==> src/rtl/color_input_encoder.sv <==
// Color input encoder: synchronizes and debounces four game buttons, then
// encodes one debounced press per armed capture window into a 3-bit color.
// A window ends with a press (color_valid), an expiry (timeout) or an abort
// when arm drops. After a press, the FSM waits for a debounced release
// before it returns to idle.
module color_input_encoder #(
    parameter int DEBOUNCE_CYCLES = 800000,
    parameter int TIMEOUT_CYCLES  = 50000000
) (
    input  logic       clk,
    input  logic       reset,
    input  logic [3:0] btn,
    input  logic       arm,
    output logic [2:0] color,
    output logic       color_valid,
    output logic       timeout,
    output logic       busy,
    output logic [7:0] press_count
);

    localparam int DW = $clog2(DEBOUNCE_CYCLES + 1);
    localparam int TW = $clog2(TIMEOUT_CYCLES);
    localparam logic [DW-1:0] D_LAST = DW'(DEBOUNCE_CYCLES);
    localparam logic [TW-1:0] T_LAST = TW'(TIMEOUT_CYCLES - 1);
    localparam logic [2:0] COLOR_NULL = 3'd4;

    typedef enum logic [1:0] {
        IDLE,
        WAIT_PRESS,
        DEBOUNCE,
        WAIT_RELEASE
    } state_t;

    state_t        state_reg, state_next;
    logic [3:0]    sb;
    logic [3:0]    cand_reg, cand_next;
    logic [DW-1:0] dcnt_reg, dcnt_next;
    logic [TW-1:0] tcnt_reg, tcnt_next;
    logic [2:0]    color_reg, color_next;
    logic          valid_reg, valid_next;
    logic          timeout_reg, timeout_next;
    logic [7:0]    count_reg, count_next;
    logic          busy_reg;
    logic          sb_one_hot;
    logic          dcnt_at_last;

    // Two-flop synchronizer per button; the FSM only ever looks at sb.
    genvar gi;
    generate
        for (gi = 0; gi < 4; gi++) begin : g_sync
            logic s1_reg;
            logic s2_reg;
            // Metastability filter for one button bit.
            always_ff @(posedge clk) begin
                if (reset) begin
                    s1_reg <= 1'b0;
                    s2_reg <= 1'b0;
                end else begin
                    s1_reg <= btn[gi];
                    s2_reg <= s1_reg;
                end
            end
            assign sb[gi] = s2_reg;
        end
    endgenerate

    assign sb_one_hot   = (sb != 4'd0) && ((sb & (sb - 4'd1)) == 4'd0);
    assign dcnt_at_last = ((dcnt_reg + DW'(1)) == D_LAST);

    function automatic logic [2:0] encode(input logic [3:0] onehot);
        logic [2:0] code;
        case (onehot)
            4'b0001: code = 3'd0;
            4'b0010: code = 3'd1;
            4'b0100: code = 3'd2;
            4'b1000: code = 3'd3;
            default: code = COLOR_NULL;
        endcase
        return code;
    endfunction

    // Next-state and result logic; arm-abort beats a press, a press beats expiry.
    always_comb begin
        state_next   = state_reg;
        cand_next    = cand_reg;
        dcnt_next    = dcnt_reg;
        tcnt_next    = tcnt_reg;
        color_next   = color_reg;
        valid_next   = 1'b0;
        timeout_next = 1'b0;
        count_next   = count_reg;
        case (state_reg)
            IDLE: begin
                if (arm) begin
                    state_next = WAIT_PRESS;
                    tcnt_next  = '0;
                    dcnt_next  = '0;
                end
            end
            WAIT_PRESS: begin
                if (!arm) begin
                    state_next = IDLE;
                end else if (tcnt_reg == T_LAST) begin
                    state_next   = IDLE;
                    color_next   = COLOR_NULL;
                    timeout_next = 1'b1;
                end else begin
                    tcnt_next = tcnt_reg + TW'(1);
                    if (sb_one_hot) begin
                        cand_next  = sb;
                        dcnt_next  = DW'(1);
                        state_next = DEBOUNCE;
                    end
                end
            end
            DEBOUNCE: begin
                if (!arm) begin
                    state_next = IDLE;
                end else if ((sb == cand_reg) && dcnt_at_last) begin
                    state_next = WAIT_RELEASE;
                    color_next = encode(cand_reg);
                    valid_next = 1'b1;
                    count_next = count_reg + 8'd1;
                    dcnt_next  = '0;
                end else if (tcnt_reg == T_LAST) begin
                    state_next   = IDLE;
                    color_next   = COLOR_NULL;
                    timeout_next = 1'b1;
                end else begin
                    tcnt_next = tcnt_reg + TW'(1);
                    if (sb == cand_reg) begin
                        dcnt_next = dcnt_reg + DW'(1);
                    end else begin
                        state_next = WAIT_PRESS;
                    end
                end
            end
            WAIT_RELEASE: begin
                // arm is deliberately ignored so a long press cannot re-trigger.
                if (sb != 4'd0) begin
                    dcnt_next = '0;
                end else if (dcnt_at_last) begin
                    dcnt_next  = '0;
                    state_next = IDLE;
                end else begin
                    dcnt_next = dcnt_reg + DW'(1);
                end
            end
            default: begin
                state_next = IDLE;
            end
        endcase
    end

    // State and registered outputs; reset overrides every transition.
    always_ff @(posedge clk) begin
        if (reset) begin
            state_reg   <= IDLE;
            cand_reg    <= 4'd0;
            dcnt_reg    <= '0;
            tcnt_reg    <= '0;
            color_reg   <= COLOR_NULL;
            valid_reg   <= 1'b0;
            timeout_reg <= 1'b0;
            count_reg   <= 8'd0;
            busy_reg    <= 1'b0;
        end else begin
            state_reg   <= state_next;
            cand_reg    <= cand_next;
            dcnt_reg    <= dcnt_next;
            tcnt_reg    <= tcnt_next;
            color_reg   <= color_next;
            valid_reg   <= valid_next;
            timeout_reg <= timeout_next;
            count_reg   <= count_next;
            busy_reg    <= (state_next != IDLE);
        end
    end

    assign color       = color_reg;
    assign color_valid = valid_reg;
    assign timeout     = timeout_reg;
    assign busy        = busy_reg;
    assign press_count = count_reg;

endmodule

==> config.mk <==
export PLATFORM = asap7
export DESIGN_NAME = color_input_encoder
export DESIGN_NICKNAME = d
export VERILOG_FILES = /design/src/rtl/color_input_encoder.sv
export SDC_FILE = /design/constraint.sdc
export NUM_CORES = 1
export LEC_CHECK = 0
export BUFFER_PORTS_ARGS = -buffer_cell BUFx2_ASAP7_75t_R
export CAP_MARGIN = 25
export CELL_PAD_IN_SITES_DETAIL_PLACEMENT = 1
export CELL_PAD_IN_SITES_GLOBAL_PLACEMENT = 1
export CORE_ASPECT_RATIO = 1.5
export CORE_UTILIZATION = 44
export CORNER = BC
export DETAILED_ROUTE_END_ITERATION = 6
export PLACE_DENSITY = 0.81
export REMOVE_ABC_BUFFERS = 1
export SYNTH_ARGS = -nofsm -noshare
export SYNTH_HDL_FRONTEND = slang
export SYNTH_SLANG_ARGS = --single-unit
==> constraint.sdc <==
# times in ps, capacitances in fF
create_clock -name clk -period 315 [get_ports clk]
set_input_delay 31.5 -clock clk [delete_from_list [all_inputs] [get_ports clk]]
set_output_delay 31.5 -clock clk [all_outputs]
set_load 5 [all_outputs]
==> key figures, run 1 <==
Final layout
  • Finished Layout Cells: 660
  • Final net count: 559
  • Ant. Diodes: 0
  • Share of layout cells above drive strength 1: 33.81%
  • Core Util, Final: 52.11%
  • Flip-flop count of the largest register after layout: 26
  • Commonest non-fill, non-tap cells in the layout: INVx1 (75), DFFHQNx1 (74), BUFx3 (49), AND3x1 (35), OR4x1 (29)
  • Area grow syn2layout: 15.34%
  • Commonest non-fill, non-tap cell in the layout: INVx1
  • Design area: 69.93 sq um

STA
  • Final worst setup slack: 0.4259 ps
  • Total Neg Setup Slack: 0 ps
  • Slew margin rel.: 66.89%
  • Least-Margin Pin Slew: 105.9 ps
  • Hold Fails Final Rpt: 0
  • Fmax: 3.179 GHz
  • Max-slew violations: 0
  • Final Cycle Share: 99.86%
  • RSZ-0062 raised after global routing: yes
  • Count of final setup violators: 0
  • Clk_skew: 3.324 ps
  • Min cycle time layout: 314.6 ps
  • Hold slack: 2.215 ps

Global routing
  • GRT busiest layer: M3
  • M4 Usage GRT: 1.847%
  • First-pass GRT wire length: 2.083 mm
  • Vias in the first global route: 4686
  • M3 global-route usage: 21.02%
  • Global-route usage over all layers: 8.379%
  • Largest net degree at the start of global routing: 30
  • Grt total ovfl: 0
  • M2 Use GR: 14.95%

Place
  • Post-DP HPWL: 947.5 um
  • Port-buffer cells: 20
  • DP Area: 67.35 sq um
  • Routability Congestion: 0.5621
  • Pre-CTS WS: -11.86 ps
  • Dpl cells: 636

Power
  • Leak: 47.39 nW
  • Pwr dens: 9836 mW/mm^2
  • Worst vdd ir: 4047 uV
  • Pwr Total: 0.6878 mW

Routing
  • DRC: 0
  • Routed Wire Length: 1.262 mm
  • DR vias/cell: 6.880
  • First-pass iteration count of the detailed router: 4
  • Via Count: 4541
  • Post-DR wirelength/cell: 1.912 um
  • Final antenna-violating net count: 0
  • Initial DRC Count: 160

Clock network
  • Worst-Skew Late Latency: 47 ps
  • Cts bufs inserted: 9
  • Worst-path clk slew: 17 ps
  • Clock sinks: 74
  • Htree depth: 3
  • Root buffer cell: BUFx4
  • CTS tree: built
  • Clock Path Buffers: 2

Worst setup path
  • Req. time, crit path: 355 ps
  • Setup CP Type: register to register
  • Worst EP arrival: 354 ps
  • Critical-path top delay cell: OR5x2
  • Critical path's most frequent cell: OR4x1
  • Slowest stage delay, CP: 42 ps
  • CP Capture Type: register
  • Critical path launch point type: register
  • Worst-path fanout max: 6
  • Critical path, cell by cell: OR4x1 > OR4x1 > OR3x1 > OA21x2 > OR5x2 > OR3x2 > OR5x1 > XNOR2x2 > AND2x4

Die
  • Placement Rows: 52
  • Die Wd: 11.58 um
  • Initial Utilization: 45.18%
  • Total core area: 134.2 sq um
  • Die area: 189.7 sq um
  • Ports: 21
  • Die height: 16.38 um

Run status
  • Status: complete, no violations

Yosys
  • Syn avg cell area: 0.1235 sq um
  • Seq/Total Area, Yosys: 35.59%
  • Synthesis Warnings: 1
  • Synth Flop Type: DFFHQNx1
  • Yosys reg bits: 74
  • Synth Instances: 491
  • Post-synthesis cell type count: 39
  • Synthesized cell area: 60.62 sq um
  • Async SR Flop Fraction: 0%

Run
  • Max Cap Viol: 0

Worst hold path
  • Hold Crit Class: input port to register
[layout make-up]
type	count	area [sq um]
fill	943	64.27
multi-input combinational	315	33.65
sequential	74	21.58
timing repair buffer	77	6.619
inverter	75	3.281
tap	104	3.033
clock buffer	14	1.691
clock inverter	1	0.07290
[what timing repair did]
action | in CTS | in global routing
setup endpoints to repair | 9 | 19
cloned | 0 | 0
hold buffers | 4 | 0
pin swaps | 3 | 5
setup buffers | 2 | 3
endpoints found under the hold margin | 4 | 0
gates resized for setup | 0 | 3
[Yosys cell counts, types with 14 or more instances]
cell type,n,area [sq um]
AO221x1,17,2.479
AND2x2,21,1.837
AND3x1,35,3.062
OAI21x1,14,1.633
NAND2x1,20,1.750
OR3x1,24,2.100
NOR2x1,26,2.274
OR4x1,30,3.062
DFFHQNx1,74,21.58
BUFx2,23,1.677
INVx1,75,3.281
OA211x2,18,2.100
AO21x1,15,1.312
[worst max-delay path: cells and delay by family (launching register included)]
family | cells | cell delay, ps
AND/OR/NAND/NOR | 7 | 223
flip-flops | 1 | 40
XOR/XNOR | 1 | 24
AO/OA/AOI/OAI | 1 | 19
[final timing paths]
kind	from	endpoint	slack [ps]	cells past startpoint
min reg2reg	g_sync[2].s1_reg	g_sync[2].s2_reg	34	1
max reg2reg	dcnt_reg[7]	press_count[7]	0.4	9
max	dcnt_reg[7]	press_count[7]	0.4	9
min	reset	color_valid	2	2
[where the power goes]
part	total [mW]	switching, mW	leakage, nW	internal (mW)
registers	0.365	0.00650	12.1	0.359
clock network	0.255	0.124	1.41	0.132
logic	0.0673	0.0379	33.9	0.0294
total	0.688	0.168	47.4	0.520
[metal layers]
layer	wire, um	vias up
M1	-	1841
M2	436	2521
M3	751	153
M4	49	26
M5	25	0
M6	0	0
M7	0	-
[kinds of logic after synthesis]
logic type,synth area share (%)
XOR/XNOR,5.892
adder cells (fa/ha/maj),0.2165
buffers and inverters,9.043
AO/OA/AOI/OAI,17.08
flip-flops,35.59
AND/OR/NAND/NOR,32.18
(Power assumes the default switching activity.)
==> run 2, diff against run 1 <==
BUFFER_PORTS_ARGS = -buffer_cell BUFx3_ASAP7_75t_R   (was -buffer_cell BUFx2_ASAP7_75t_R)
==> key figures, run 2 (synthesized netlist as in run 1, its figures left out) <==
Final layout
  • Finished Layout Cells: 669 (+1.4%)
  • Area grow syn2layout: 18.52%
  • Commonest non-fill, non-tap cell in the layout: INVx1
  • Commonest non-fill, non-tap cells in the layout: INVx1 (75), DFFHQNx1 (74), BUFx3 (72), AND3x1 (35), OR4x1 (29)
  • Flip-flop count of the largest register after layout: 26 (unchanged)
  • Share of layout cells above drive strength 1: 34.87% (+1.1 points)
  • Design area: 71.85 sq um (+2.8%)
  • Ant. Diodes: 0 (unchanged)
  • Final net count: 568 (+1.6%)
  • Core Util, Final: 53.54% (+1.4 points)

Place
  • DP Area: 67.90 sq um (+0.82%)
  • Dpl cells: 637 (+0.16%)
  • Pre-CTS WS: -17.18 ps (-5.319 ps)
  • Post-DP HPWL: 935.4 um (-1.3%)
  • Routability Congestion: 0.5474 (-2.6%)
  • Port-buffer cells: 20 (unchanged)

Worst setup path
  • Req. time, crit path: 356 ps (about the same)
  • Worst EP arrival: 356 ps (about the same)
  • Setup CP Type: register to register
  • Worst-path fanout max: 6 (unchanged)
  • CP Capture Type: register
  • Critical path's most frequent cell: OR4x1
  • Critical path, cell by cell: OR4x1 > OR4x1 > OR4x1 > OA21x2 > OR5x2 > OR3x2 > OR5x1 > XNOR2x2 > AND2x4
  • Critical-path top delay cell: OR5x2
  • Critical path launch point type: register
  • Slowest stage delay, CP: 44 ps (+2 ps)

Run status
  • Status: finished with violations
  • Failing checks: setup timing

Routing
  • DR vias/cell: 6.842 (-0.56%)
  • Post-DR wirelength/cell: 1.895 um (-0.88%)
  • First-pass iteration count of the detailed router: 3 (-1)
  • Initial DRC Count: 89 (-44%)
  • Routed Wire Length: 1.268 mm (+0.48%)
  • Final antenna-violating net count: 0 (unchanged)
  • DRC: 0 (unchanged)
  • Via Count: 4577 (+0.79%)

STA
  • Least-Margin Pin Slew: 98.53 ps (-7.409 ps)
  • Final worst setup slack: -0.01357 ps (-0.4395 ps)
  • Fmax: 3.174 GHz (-0.14%)
  • Count of final setup violators: 1 (+1)
  • Total Neg Setup Slack: -0.01357 ps (-0.01357 ps)
  • Max-slew violations: 0 (unchanged)
  • Min cycle time layout: 315.0 ps (+0.4395 ps)
  • Hold slack: 5.329 ps (+3.114 ps)
  • Slew margin rel.: 69.21% (+2.3 points)
  • RSZ-0062 raised after global routing: yes
  • Hold Fails Final Rpt: 0 (unchanged)
  • Clk_skew: 3.683 ps (+0.3593 ps)
  • Final Cycle Share: 100.0% (+0.14 points)

Clock network
  • CTS tree: built
  • Worst-Skew Late Latency: 47 ps (about the same)
  • Worst-path clk slew: 18 ps (about the same)
  • Htree depth: 3 (unchanged)
  • Clock sinks: 74 (unchanged)
  • Root buffer cell: BUFx4
  • Cts bufs inserted: 9 (unchanged)
  • Clock Path Buffers: 2 (unchanged)

Power
  • Leak: 50.30 nW (+6.1%)
  • Internal power: 0.5681 mW (+9.3%)
  • Sw Pwr: 0.1720 mW (+2.3%)
  • Sw frac: 23.24% (-1.2 points)
  • Clock power frac: 41.1% (+4.0 points)
  • Worst vdd ir: 4069 uV (+0.54%)
  • Pwr Total: 0.7402 mW (+7.6%)
  • Sequential power share: 49.3% (-3.8 points)
  • Comb pwr share: 9.5% (-0.3 points)
  • Pwr dens: 10300 mW/mm^2 (+4.7%)

Global routing
  • Vias in the first global route: 4682 (-0.085%)
  • First-pass GRT wire length: 2.054 mm (-1.4%)
  • Largest net degree at the start of global routing: 35 (+17%)
  • Global-route usage over all layers: 8.228% (-0.15 points)
  • Grt total ovfl: 0 (unchanged)

Die
  • Die area: 189.7 sq um (unchanged)
  • Placement Rows: 52 (unchanged)
  • Total core area: 134.2 sq um (unchanged)
  • Initial Utilization: 45.18% (unchanged)
  • Ports: 21 (unchanged)
  • Die height: 16.38 um (unchanged)
  • Die Wd: 11.58 um (unchanged)

Run
  • Max Cap Viol: 0 (unchanged)

Worst hold path
  • Hold Crit Class: input port to register
run 2: routing by layer:
metal / routed length, um / global-route usage [%]
M2: 437 / 14.82
M5: 23 / 2.042
M7: 0 / 0
M6: 0 / 0
M4: 57 / 1.889
M3: 750 / 20.45
run 2: cell type report:
cell class | instances | area, sq um
tap | 104 | 3.033
clock buffer | 13 | 2.056
fill | 956 | 62.34
inverter | 75 | 3.281
timing repair buffer | 86 | 8.048
clock inverter | 2 | 0.1458
multi-input combinational | 315 | 33.71
sequential | 74 | 21.58
run 2: worst paths after layout:
check	from	cells after the start	slack, ps	endpoint
worst max-delay path	dcnt_reg[3]	9	-0.01	press_count[7]
worst min-delay path	btn[0]	3	5	g_sync[0].s1_reg
worst max register to register	dcnt_reg[3]	9	-0.01	press_count[7]
worst min register to register	g_sync[2].s1_reg	1	33	g_sync[2].s2_reg
run 2: worst max-delay path, delay by kind of cell, from the launching register on:
kind / cells / cell delay [ps]
AOI/OAI and AO/OA: 1 / 14
xor gates and xnor gates: 1 / 23
DFF: 1 / 40
and+or+nand+nor: 7 / 228
run 2: power groups by stage:
stage	Combinational (mW)	Sequential (mW)	Clock, mW
floorplan	0.0434	0.379	0
global placement	0.0667	0.378	0
detailed placement	0.0681	0.378	0
CTS	0.0694	0.365	0.307
global route	0.0737	0.365	0.316
finish	0.0706	0.365	0.304
run 2: what timing repair did:
item,in CTS,in global routing
setup buffers,3,10
pin swaps,8,18
endpoints found under the setup margin,14,9
endpoints found under the hold margin,4,0
hold buffers,4,0
gates resized for setup,0,7
